$ cat src/rtl/button_ctrl_n_if.sv
// button_ctrl_n_if: front-panel controller signal bundle
// Ports (slave = controller side):
//   i_btn            raw bouncing buttons, active-high
//   i_alarm_active   alarm currently ringing
//   o_btn_db         debounced levels
//   o_short_p        short-press release pulses
//   o_long_p         long-press pulses
//   o_mode           0=RUN 1=SET_T 2=SET_A
//   o_semnal_setare  mode==SET_T
//   o_semnal_setare_a mode==SET_A
//   o_semnal_stop    alarm-stop pulse
//   o_semnal_inc     increment pulse
//   o_semnal_dec     decrement pulse
//   o_led            mode!=RUN
interface button_ctrl_n_if #(parameter int N_BTN = 3);
    logic [N_BTN-1:0] i_btn;
    logic             i_alarm_active;
    logic [N_BTN-1:0] o_btn_db;
    logic [N_BTN-1:0] o_short_p;
    logic [N_BTN-1:0] o_long_p;
    logic [1:0]       o_mode;
    logic             o_semnal_setare;
    logic             o_semnal_setare_a;
    logic             o_semnal_stop;
    logic             o_semnal_inc;
    logic             o_semnal_dec;
    logic             o_led;
    modport slave (
        input  i_btn, i_alarm_active,
        output o_btn_db, o_short_p, o_long_p, o_mode, o_semnal_setare, o_semnal_setare_a,
               o_semnal_stop, o_semnal_inc, o_semnal_dec, o_led
    );
    modport master (
        output i_btn, i_alarm_active,
        input  o_btn_db, o_short_p, o_long_p, o_mode, o_semnal_setare, o_semnal_setare_a,
               o_semnal_stop, o_semnal_inc, o_semnal_dec, o_led
    );
endinterface

$ cat src/rtl/button_ctrl_n.sv
// button_ctrl_n: N debounced buttons with short/long press detection driving the clock/alarm mode FSM
// Ports:
//   i_clock  system clock, rising edge
//   i_reset  synchronous active-high reset
//   bus      button_ctrl_n_if.slave: raw buttons/alarm in; debounced levels, press pulses,
//            mode and inc/dec/stop pulses out
module button_ctrl_n #(
    parameter int N_BTN       = 3,
    parameter int DEB_CYCLES  = 4,
    parameter int LONG_CYCLES = 16,
    parameter int TIMEOUT     = 64,
    parameter int CNT_W       = 8
) (
    input  logic            i_clock,
    input  logic            i_reset,
    button_ctrl_n_if.slave  bus
);
    typedef enum logic [1:0] {RUN = 2'd0, SET_T = 2'd1, SET_A = 2'd2} state_t;
    logic [N_BTN-1:0] r_s1, r_s2, r_db, r_short, r_long;
    logic [CNT_W-1:0] r_deb [N_BTN];
    logic [CNT_W-1:0] r_hold [N_BTN];
    logic [CNT_W-1:0] r_to, w_to;
    state_t           r_state, w_state;
    logic             r_stop, r_inc, r_dec, w_stop, w_inc, w_dec;
    logic             w_any, w_ev0, w_to_hit;
    always_ff @(posedge i_clock) begin
        if (i_reset) begin
            r_s1    <= '0;
            r_s2    <= '0;
            r_db    <= '0;
            r_short <= '0;
            r_long  <= '0;
            for (int c = 0; c < N_BTN; c++) begin
                r_deb[c]  <= '0;
                r_hold[c] <= '0;
            end
        end else begin
            r_s1 <= bus.i_btn;
            r_s2 <= r_s1;
            for (int c = 0; c < N_BTN; c++) begin
                if (r_s2[c] == r_db[c])
                    r_deb[c] <= '0;
                else if (r_deb[c] == CNT_W'(DEB_CYCLES-1)) begin
                    r_db[c]  <= r_s2[c];
                    r_deb[c] <= '0;
                end else
                    r_deb[c] <= r_deb[c] + CNT_W'(1);
                r_hold[c]  <= !r_db[c] ? '0 : r_hold[c] + CNT_W'(r_hold[c] < CNT_W'(LONG_CYCLES));
                r_long[c]  <= r_db[c] && r_hold[c] == CNT_W'(LONG_CYCLES-1);
                // hold is nonzero with the level low only in the cycle right after release
                r_short[c] <= !r_db[c] && r_hold[c] != '0 && r_hold[c] < CNT_W'(LONG_CYCLES);
            end
        end
    end
    always_comb begin
        w_state  = r_state;
        w_stop   = 1'b0;
        w_inc    = 1'b0;
        w_dec    = 1'b0;
        w_any    = |(r_short | r_long);
        w_ev0    = r_short[0] | r_long[0];
        w_to_hit = r_state != RUN && !w_any && r_to == CNT_W'(TIMEOUT-1);
        w_to     = (r_state == RUN || w_any || w_to_hit) ? '0 : r_to + CNT_W'(1);
        if (r_state == RUN) begin
            w_stop  = bus.i_alarm_active && w_any;
            w_state = (!w_stop && r_long[0]) ? SET_T : RUN;
        end else begin
            w_inc   = !w_ev0 && r_short[1] && !r_short[2];
            w_dec   = !w_ev0 && r_short[2] && !r_short[1];
            w_state = (r_state == SET_T && r_short[0]) ? SET_A : (w_ev0 || w_to_hit) ? RUN : r_state;
        end
    end
    always_ff @(posedge i_clock) begin
        if (i_reset) begin
            r_state <= RUN;
            r_to    <= '0;
            r_stop  <= 1'b0;
            r_inc   <= 1'b0;
            r_dec   <= 1'b0;
        end else begin
            r_state <= w_state;
            r_to    <= w_to;
            r_stop  <= w_stop;
            r_inc   <= w_inc;
            r_dec   <= w_dec;
        end
    end
    assign bus.o_btn_db          = r_db;
    assign bus.o_short_p         = r_short;
    assign bus.o_long_p          = r_long;
    assign bus.o_mode            = r_state;
    assign bus.o_semnal_setare   = r_state == SET_T;
    assign bus.o_semnal_setare_a = r_state == SET_A;
    assign bus.o_led             = r_state != RUN;
    assign bus.o_semnal_stop     = r_stop;
    assign bus.o_semnal_inc      = r_inc;
    assign bus.o_semnal_dec      = r_dec;
endmodule

$ cat src/flat_wrapper.sv
// flat-port wrapper written by rule: the top's interface ports become plain ports
module button_ctrl_n_flat 
#(
    parameter int N_BTN       = 3,
    parameter int DEB_CYCLES  = 4,
    parameter int LONG_CYCLES = 16,
    parameter int TIMEOUT     = 64,
    parameter int CNT_W       = 8
)
  (i_clock, i_reset, bus_i_btn, bus_i_alarm_active, bus_o_btn_db, bus_o_short_p, bus_o_long_p, bus_o_mode, bus_o_semnal_setare, bus_o_semnal_setare_a, bus_o_semnal_stop, bus_o_semnal_inc, bus_o_semnal_dec, bus_o_led);
  button_ctrl_n_if #(.N_BTN(N_BTN)) bus_i ();
  input  logic i_clock;
  input  logic i_reset;
  input wire logic [$bits(bus_i.i_btn)-1:0] bus_i_btn;
  input wire logic [$bits(bus_i.i_alarm_active)-1:0] bus_i_alarm_active;
  output wire logic [$bits(bus_i.o_btn_db)-1:0] bus_o_btn_db;
  output wire logic [$bits(bus_i.o_short_p)-1:0] bus_o_short_p;
  output wire logic [$bits(bus_i.o_long_p)-1:0] bus_o_long_p;
  output wire logic [$bits(bus_i.o_mode)-1:0] bus_o_mode;
  output wire logic [$bits(bus_i.o_semnal_setare)-1:0] bus_o_semnal_setare;
  output wire logic [$bits(bus_i.o_semnal_setare_a)-1:0] bus_o_semnal_setare_a;
  output wire logic [$bits(bus_i.o_semnal_stop)-1:0] bus_o_semnal_stop;
  output wire logic [$bits(bus_i.o_semnal_inc)-1:0] bus_o_semnal_inc;
  output wire logic [$bits(bus_i.o_semnal_dec)-1:0] bus_o_semnal_dec;
  output wire logic [$bits(bus_i.o_led)-1:0] bus_o_led;
  assign bus_i.i_btn = bus_i_btn;
  assign bus_i.i_alarm_active = bus_i_alarm_active;
  assign bus_o_btn_db = bus_i.o_btn_db;
  assign bus_o_short_p = bus_i.o_short_p;
  assign bus_o_long_p = bus_i.o_long_p;
  assign bus_o_mode = bus_i.o_mode;
  assign bus_o_semnal_setare = bus_i.o_semnal_setare;
  assign bus_o_semnal_setare_a = bus_i.o_semnal_setare_a;
  assign bus_o_semnal_stop = bus_i.o_semnal_stop;
  assign bus_o_semnal_inc = bus_i.o_semnal_inc;
  assign bus_o_semnal_dec = bus_i.o_semnal_dec;
  assign bus_o_led = bus_i.o_led;
  button_ctrl_n #(.N_BTN(N_BTN), .DEB_CYCLES(DEB_CYCLES), .LONG_CYCLES(LONG_CYCLES), .TIMEOUT(TIMEOUT), .CNT_W(CNT_W)) u_core (.i_clock(i_clock), .i_reset(i_reset), .bus(bus_i));
endmodule
$ cat config.mk
export PLATFORM = ihp-sg13g2
export DESIGN_NAME = button_ctrl_n_flat
export DESIGN_NICKNAME = d
export VERILOG_FILES = /design/src/rtl/button_ctrl_n_if.sv /design/src/rtl/button_ctrl_n.sv /design/src/flat_wrapper.sv
export SDC_FILE = /design/constraint.sdc
export NUM_CORES = 1
export LEC_CHECK = 0
export BUFFER_PORTS_ARGS = -buffer_cell sg13g2_buf_2
export CAP_MARGIN = 20
export CORE_UTILIZATION = 35
export DETAILED_ROUTE_END_ITERATION = 8
export SYNTH_ARGS = -nofsm -noshare
export SYNTH_HDL_FRONTEND = slang
export SYNTH_SLANG_ARGS = --single-unit
export TNS_END_PERCENT = 1
$ cat constraint.sdc
create_clock -name i_clock -period 1.9 [get_ports i_clock]
set_clock_uncertainty 0.2 [all_clocks]
set_input_delay 0.38 -clock i_clock [delete_from_list [all_inputs] [get_ports i_clock]]
set_output_delay 0.38 -clock i_clock [all_outputs]
set_load 0.01 [all_outputs]
==> reports/summary.txt, run 1 <==
status: finished, violations left
violated checks: fanout limit
setup_tns: 0 ps
Max Fclk: 655 MHz
share of cells above drive strength 1: 0.102
Routed wire per std cell: 17.5 um
Core Footprint: 14,800 sq um
Die Y-Extent: 158 um
max-fanout violation count: 1
initial antenna violation count: 0
FF+latch count, synth: 67
Final ANT Viol Nets: 0
average cell area after synthesis: 19.8 sq um
Clock Latency Late Sink: 340 ps
H-tree levels: 4
Clock Tree Root: buf_4
CTS tree: done
CP max FO: 6
DRT Pass-1 Iters: 3
Post-CTS Setup Inserts: 0
RSZ-0062 raised after global routing: false
CP arrival: 1530 ps
First DRT Iteration DRCs: 104
Area Overhead vs Synth: 23.3%
CTS resizes: 0
crit path capture type: register
# rows: 32
cts bufs inserted: 17
Detail Placement HPWL: 5.14 mm
Die Width: 158 um
Final Max Slew Viols: 0
Crit Reg-Reg Startpoint: u_core.bus.o_short_p[1]
clk slew on worst S/H paths: 30 ps
Power Density: 462 nW/um^2
final setup fails: 0
CP Class: input pin to register
Tcrit/Tclk final: 0.803
IO Port Bufs: 22
total number of vias: 1,946
Mapped Cells: 267
MaxCap Viol Count: 0
Relative slew margins: 0.923
CP required: 1900 ps
hold_sp: u_core.r_s1[1]
Synth cell types: 25
area of the die: 24,900 sq um
design area: 6520 sq um
Max clock buf depth: 2
peak supply drop: 6.49 mV
YS warnings: 2
fin nets: 386
RePlAce Congestion: 0.464
antenna fix cells: 0
worst slew pin tran: 193 ps
largest net degree at the start of global routing: 17
register area share after synthesis: 0.621
Well Taps: 0
total global-route track usage: 0.0413
hold_buf cts: 3
I/O pin cnt: 23
Synth Cell Area: 5290 sq um
post-route minimum period: 1530 ps
final count of hold timing violations: 0
vias per inst: 4.98
CTS Sinks: 67
crit path launch type: input pin
Routed Wire Length: 6.83 mm
DRC violations left: 0
first-pass GRT wire length: 11.3 mm
Leak: 544 nW
Starting Density: 0.357
critical path startpoint: i_reset
placement-stage cell area: 5970 sq um
vias in the first global route: 1,999
worst hold slack: 56.9 ps
global route total overflow: 0
HP Class: register to register
final timing paths:
kind	end	slack, ps	cells after the start
setup / recovery	u_core.r_deb[2][2]	370	7
hold / removal	u_core.r_s2[1]	60	1
setup reg to reg	u_core.r_to[1]	700	5
hold reg to reg	u_core.r_s2[1]	60	1
synth_stat cells:
cell type | n | area [sq um]
tiehi | 1 | 7.26
xor2_1 | 26 | 377
nand2_1 | 20 | 145
and2_1 | 3 | 27.2
o21ai_1 | 3 | 27.2
nand3b_1 | 1 | 12.7
nor2b_1 | 13 | 118
inv_1 | 9 | 49.0
or2_1 | 3 | 27.2
a21oi_1 | 4 | 36.3
and3_1 | 1 | 12.7
and4_1 | 4 | 58.1
buf_1 | 2 | 14.5
or4_1 | 6 | 87.1
or3_1 | 1 | 12.7
nor3_1 | 7 | 63.5
nor2_1 | 46 | 334
nand2b_1 | 4 | 36.3
xnor2_1 | 12 | 174
dfrbpq_1 | 67 | 3280
nand4_1 | 7 | 76.2
nor4_1 | 8 | 87.1
mux2_1 | 4 | 72.6
nor4_2 | 1 | 21.8
nand3_1 | 14 | 127
where the power goes:
| part | switching [mW] | internal, mW | total (mW) |
|---|---|---|---|
| combinational | 0.0247 | 0.0143 | 0.0390 |
| clock | 0.398 | 0.654 | 1.05 |
| sequential | 0.00261 | 1.92 | 1.92 |
sequential cells by signal (all words and copies together) (netlist names):
signal and flops:
u_core.bus.o_btn_db 3, u_core.bus.o_long_p 3, u_core.bus.o_mode 2, u_core.bus.o_semnal_dec 1
u_core.bus.o_semnal_inc 1, u_core.bus.o_semnal_stop 1, u_core.bus.o_short_p 3, u_core.r_deb 24
u_core.r_hold 15, u_core.r_s1 3, u_core.r_s2 3, u_core.r_to 8
layer usage:
layer / up-vias / global-route usage / wire length, um
Metal2: 823 / 0.105 / 3930
Metal5: - / 0 / 0
Metal4: 0 / 0 / 8
Metal1: 1119 / - / -
Metal3: 4 / 0.0648 / 2890
cell families after synthesis:
| family | after synthesis | share of synthesized area |
|---|---|---|
| other | 1 | 0.00137 |
| AND/OR/NAND/NOR | 139 | 0.236 |
| flip-flops | 67 | 0.621 |
| buffers and inverters | 11 | 0.0120 |
| AO/OA/AOI/OAI | 7 | 0.0120 |
| multiplexers | 4 | 0.0137 |
| XOR/XNOR | 38 | 0.104 |
final cells by class:
type                       instances  area, sq um
inverter                           9         49.0
timing repair buffer              30          303
multi-input combinational        188         1930
clock buffer                      17          392
clock inverter                    13         70.8
sequential                        67         3280
fill                             884         8290
tie                               67          486
cells in the final DEF (no fill, tap or decap):
| cell | n |
|---|---|
| dfrbpq_1 | 67 |
| tiehi | 67 |
| nor2_1 | 46 |
| xor2_1 | 26 |
| inv_1 | 22 |
| buf_2 | 22 |
| nand2_1 | 20 |
| buf_8 | 16 |
| nand3_1 | 14 |
| nor2b_1 | 13 |
| xnor2_1 | 12 |
| nor4_1 | 8 |
| nor3_1 | 7 |
| nand4_1 | 7 |
| or4_1 | 6 |
| dlygate4sd3_1 | 5 |
| a21oi_1 | 4 |
| and4_1 | 4 |
| mux2_1 | 4 |
| nand2b_1 | 4 |
| or2_1 | 3 |
| o21ai_1 | 3 |
| and2_1 | 3 |
| buf_1 | 3 |
| nor4_2 | 1 |
| nand3b_1 | 1 |
| or3_1 | 1 |
| and3_1 | 1 |
| buf_4 | 1 |
critical path: stages:
cell,delay [ps]
dlygate4sd3_1,360
buf_2,100
inv_1,100
buf_1,160
nand2_1,180
nand2b_1,150
nor2_1,80
per-stage QoR:
step | std cells | power (mW) | util | setup slack (ps)
finish | 391 | 3.01 | 0.440 | 374
global route | 391 | 3.11 | 0.440 | 262
CTS | 389 | 3.03 | 0.438 | 485
detailed placement | 356 | 1.97 | 0.403 | 397
global placement | 356 | 1.97 | 0.403 | 438
floorplan | 333 | 1.96 | - | 696
(Power assumes the default switching activity.)
==> run 2: changes to the inputs <==
Settings changed: ABC_AREA from default to 1.
Clock period 1.9 ns to 1.3 ns, I/O delays scaled along.
==> reports/summary.txt, run 2 <==
status: finished, violations left
violated checks: fanout limit
Synth area leaders: dfrbpq_1 (62%), nor2_1 (8.2%), nor3_1 (7.4%), inv_1 (4.6%), nand2_1 (3.0%)
crit path capture type: register
First DRT Iteration DRCs: 97
RSZ-0062 raised after global routing: true
total global-route track usage: 0.0449
CTS tree: done
Crit Reg-Reg Startpoint: u_core.r_to[0]
antenna fix cells: 0
Final Max Slew Viols: 0
Final Util: 0.445
P_int: 3.78 mW
largest reg by FF count: u_core.r_deb
worst r2r dst: u_core.r_to[7]
Power Density: 668 nW/um^2
CP required: 1310 ps
vias per inst: 4.81
Non-Filler Instances: 437
RePlAce Congestion: 0.461
vias in the first global route: 2,168
most common cell in the netlist: dfrbpq_1
Well Taps: 0
Synth cell types: 23
Post-CTS Setup Inserts: 0
DRT Pass-1 Iters: 4
share of cells above drive strength 1: 0.146
DRC violations left: 0
setup_tns: 0 ps
CP Class: input pin to register
Synth top cells by count: dfrbpq_1 (67), nor2_1 (60), inv_1 (45)
Relative slew margins: 0.879
clk slew on worst S/H paths: 30 ps
Mapped Cells: 311
Max clock buf depth: 2
crit path launch type: input pin
Starting Density: 0.358
Worst Hold Depth: 5
post-route minimum period: 1270 ps
Final ANT Viol Nets: 0
H-tree levels: 4
Detail Placement HPWL: 5.58 mm
area of the die: 25,000 sq um
initial antenna violation count: 0
IO Port Bufs: 22
peak supply drop: 8.14 mV
Synth Cell Area: 5310 sq um
first-pass GRT wire length: 12.4 mm
Leak: 539 nW
Logic pwr share: 0.015
final setup fails: 0
sw frac: 0.142
total number of vias: 2,100
worst slew pin tran: 303 ps
DRT Metal2 WL: 4.14 mm
reg2reg path depth: 7
Die Y-Extent: 158 um
I/O pin cnt: 23
Routed Wire Length: 7.41 mm
CTS Sinks: 67
register area share after synthesis: 0.619
MaxCap Viol Count: 0
Area Overhead vs Synth: 24.3%
r2r setup slk: 140 ps
average cell area after synthesis: 17.1 sq um
Clock Tree Root: buf_4
clock power share: 0.350
post-synth top area share: 0.619
sequential cell area: 3290 sq um
FF+latch count, synth: 67
final count of hold timing violations: 0
YS warnings: 2
fin nets: 432
# rows: 32
WL Metal4: 42 um
Hold Crit Endpoint: u_core.bus.o_btn_db[2]
cts bufs inserted: 17
most common cell after layout, fill and taps aside: tiehi
Tcrit/Tclk final: 0.978
global route total overflow: 0
most frequent cells in the layout: tiehi (67), dfrbpq_1 (65), nor2_1 (60), inv_1 (58), nor3_1 (42)
placement-stage cell area: 6000 sq um
max-fanout violation count: 1
post-synth top area cell: dfrbpq_1
Net Switching: 0.626 mW
Die Width: 158 um
hold_sp: i_reset
Core Footprint: 14,800 sq um
filler cell count: 898
HP Class: input pin to register
Metal3 WL post-DR: 3.23 mm
Routed wire per std cell: 17.0 um
area of the multi-input gates: 1750 sq um
largest net degree at the start of global routing: 17
biggest regs: u_core.r_deb: 24 flops, u_core.r_hold: 15 flops, u_core.r_to: 8 flops
Reg power frac: 0.636
CP arrival: 1280 ps
placed cell count: 400
max FFs per register: 24
design area: 6600 sq um
Main synth FF type: dfrbpq_1
Clock Latency Late Sink: 330 ps
CP max FO: 4
Max Fclk: 787 MHz
==> run 2: cell count changes after synthesis, moves of 7 or more <==
cell / delta
nand2_2: +8
xor2_1: -24
nor3_2: +8
nand3_1: -9
nor2_1: +14
xnor2_1: -12
nor3_1: +36
nand4_1: -7
inv_1: +36
==> run 2: logic make-up (layout without fill, tap and decap cells) <==
family,count (synthesis),in the layout,share of synthesized area
other cells,1,67,0.00137
buf+inv,49,109,0.0527
simple gates,178,178,0.298
flops,67,67,0.619
compound gates,14,14,0.0239
xor+xnor,2,2,0.00547
==> run 2: worst max-delay path by stage <==
stage,startpoint,cells after the start,end
2_1_floorplan,u_core.bus.o_mode[0],6,u_core.r_to[7]
3_3_place_gp,u_core.bus.o_short_p[2],5,u_core.r_to[3]
3_5_place_dp,i_reset,5,u_core.r_deb[0][6]
4_1_cts,u_core.bus.o_mode[0],3,bus_o_semnal_setare
5_1_grt,u_core.bus.o_mode[0],3,bus_o_semnal_setare
6_report,i_reset,5,u_core.bus.o_mode[0]
==> run 2: critical path, stage by stage <==
cell	delay (ps)
buf_2	60
dlygate4sd3_1	370
buf_1	110
dlygate4sd3_1	420
a21oi_1	60
==> run 2: layer usage <==
metal,GRT usage,vias up,part of all wire
Metal5,0,-,0
Metal4,0,0,0.0057
Metal3,0.0717,12,0.44
Metal2,0.112,856,0.56
Metal1,-,1232,-
==> run 2: area by class of cell <==
| cell class | instances | area share |
|---|---|---|
| clock buffers | 17 | 0.0594 |
| repair buffers | 34 | 0.0558 |
| clock inverters | 13 | 0.0107 |
| multi-input cells | 194 | 0.265 |
| flip-flops and latches | 67 | 0.498 |
| tie cells | 67 | 0.0737 |
| inverters | 45 | 0.0371 |
==> run 2: metrics by stage <==
stage               setup slack (ps)  total power, mW  hold slack (ps)
CTS                             18.6             4.45             44.3
global route                   -19.6             4.56             64.7
floorplan                        244             2.87             37.4
global placement                21.0             2.88             47.5
finish                          29.1             4.41             49.6
detailed placement              12.4             2.88             48.5
==> run 2: power by group through the flow <==
stage / clock (mW) / combinational, mW / sequential [mW]
finish: 1.54 / 0.0647 / 2.80
global route: 1.68 / 0.0734 / 2.80
CTS: 1.59 / 0.0625 / 2.80
detailed placement: 0 / 0.0498 / 2.83
global placement: 0 / 0.0491 / 2.83
floorplan: 0 / 0.0357 / 2.83
==> run 2: timing repair <==
item                                   CTS  global route
hold buffers                             7             0
cloned                                   0             0
setup endpoints to repair                1            18
gates resized for setup                  1             4
endpoints found under the hold margin    7             0
==> run 3: changes to the inputs <==
Settings changed: ABC_CLOCK_PERIOD_IN_PS from default to 1300, RECOVER_POWER from default to 100.
==> reports/summary.txt, run 3 (synthesis gave the netlist of run 2 again) <==
Net Switching: 0.627 mW
r2r setup slk: 110 ps
WL Metal4: 82 um
peak supply drop: 7.77 mV
CP arrival: 1270 ps
Worst Path Buf+Inv: 4
Starting Density: 0.358
Leak: 538 nW
CP Class: input pin to register
DRT Pass-1 Iters: 4
stages on the worst setup path: 5
Core Footprint: 14,800 sq um
max-fanout violation count: 1
area of the die: 25,000 sq um
Detail Placement HPWL: 5.58 mm
Tcrit/Tclk final: 0.968
Max clock buf depth: 2
Relative slew margins: 0.880
most frequent cells in the layout: tiehi (67), dfrbpq_1 (65), nor2_1 (61), inv_1 (58), nor3_1 (43)
reg2reg path depth: 6
design area: 6540 sq um
total global-route track usage: 0.0449
CTS tree: done
largest reg by FF count: u_core.r_deb
biggest regs: u_core.r_deb: 24 flops, u_core.r_hold: 15 flops, u_core.r_to: 8 flops
Reg power frac: 0.636
Routed wire per std cell: 16.9 um
First DRT Iteration DRCs: 97
Slowest-stage cell, CP: dlygate4sd3_1
RSZ-0062 raised after global routing: true
Final Max Slew Viols: 0
final setup fails: 0
max FFs per register: 24
status: finished, violations left
Routed Wire Length: 7.39 mm
Logic pwr share: 0.015
sw frac: 0.142
clk slew on worst S/H paths: 30 ps
fin nets: 432
Die Y-Extent: 158 um
Area Overhead vs Synth: 23.3%
MaxCap Viol Count: 0
final count of hold timing violations: 0
worst slew pin tran: 302 ps
Crit Reg-Reg Startpoint: u_core.r_deb[2][0]
placement-stage cell area: 6000 sq um
Final ANT Viol Nets: 0
Non-Filler Instances: 437
crit path to: u_core.bus.o_mode[0]
cts bufs inserted: 17
global route total overflow: 0
Max Fclk: 794 MHz
worst r2r dst: u_core.r_deb[2][7]
Well Taps: 0
Power Density: 674 nW/um^2
Metal3 WL post-DR: 3.25 mm
post-route minimum period: 1260 ps
# rows: 32
Clock Latency Late Sink: 330 ps
DRC violations left: 0
vias per inst: 4.83
CP max FO: 4
filler cell count: 910
Clock Tree Root: buf_4
crit-path cells: buf_1, dlygate4sd3_1, buf_1, dlygate4sd3_1, a21oi_1
share of cells above drive strength 1: 0.0984
crit path launch type: input pin
total number of vias: 2,109
RePlAce Congestion: 0.461
CTS Sinks: 67
Crit path largest cell delay: 410 ps
antenna fix cells: 0
I/O pin cnt: 23
H-tree levels: 4
clock power share: 0.350
vias in the first global route: 2,168
HP Class: register to register
critical path startpoint: i_reset
first-pass GRT wire length: 12.4 mm
crit path capture type: register
violated checks: fanout limit
DRT Metal2 WL: 4.06 mm
Die Width: 158 um
CP required: 1310 ps
placed cell count: 400
initial antenna violation count: 0
worst hold slack: 55.2 ps
Final Power: 4.41 mW
most common cell after layout, fill and taps aside: tiehi
P_int: 3.78 mW
largest net degree at the start of global routing: 17
Crit path max-delay family: buffers and inverters
IO Port Bufs: 22
[run 3: stage by stage]
stage / utilization / worst slack, ps / setup TNS [ps]
after floorplan: - / 244 / 0
after global placement: 0.405 / 21.0 / 0
after detailed placement: 0.405 / 12.4 / 0
after CTS: 0.445 / 18.6 / 0
after global routing: 0.442 / -19.6 / -134
final: 0.442 / 41.3 / 0
[run 3: area by class of cell]
cell class,instances,area [sq um],area share
Clock buffer,17,392,0.0599
Sequential cell,67,3290,0.502
Multi-Input combinational cell,194,1720,0.263
Tie cell,67,486,0.0743
Timing Repair Buffer,34,341,0.0521
Clock inverter,13,70.8,0.0108
Inverter,45,245,0.0374
[run 3: timing repair]
action                     4_1_cts  5_1_grt
pin swaps                        0        0
hold buffers                     7        0
hold endpoints to repair         7        0
gates resized for setup          1        4
setup buffers                    0        0
setup endpoints to repair        1       18
[run 3: power groups by stage]
| stage | logic, mW | clock network [mW] | registers (mW) |
|---|---|---|---|
| after floorplan | 0.0357 | 0 | 2.83 |
| after global placement | 0.0491 | 0 | 2.83 |
| after detailed placement | 0.0498 | 0 | 2.83 |
| after CTS | 0.0625 | 1.59 | 2.80 |
| after global routing | 0.0729 | 1.68 | 2.80 |
| final | 0.0640 | 1.54 | 2.80 |
[run 3: routing by layer]
layer | share of wire | GRT usage
Metal3 | 0.44 | 0.0717
Metal5 | 0 | 0
Metal4 | 0.011 | 0
Metal2 | 0.55 | 0.112
[run 3: worst min path at each step]
| stage | startpoint | end | cells past startpoint |
|---|---|---|---|
| 3_3_place_gp | u_core.r_s1[0] | u_core.r_s2[0] | 1 |
| 5_1_grt | u_core.r_s1[0] | u_core.r_s2[0] | 1 |
| 4_1_cts | i_reset | u_core.bus.o_btn_db[2] | 5 |
| 2_1_floorplan | u_core.r_hold[0][4] | u_core.bus.o_short_p[0] | 1 |
| 3_5_place_dp | u_core.r_hold[0][20] | u_core.bus.o_short_p[2] | 1 |
| 6_report | u_core.r_hold[0][20] | u_core.bus.o_short_p[2] | 1 |
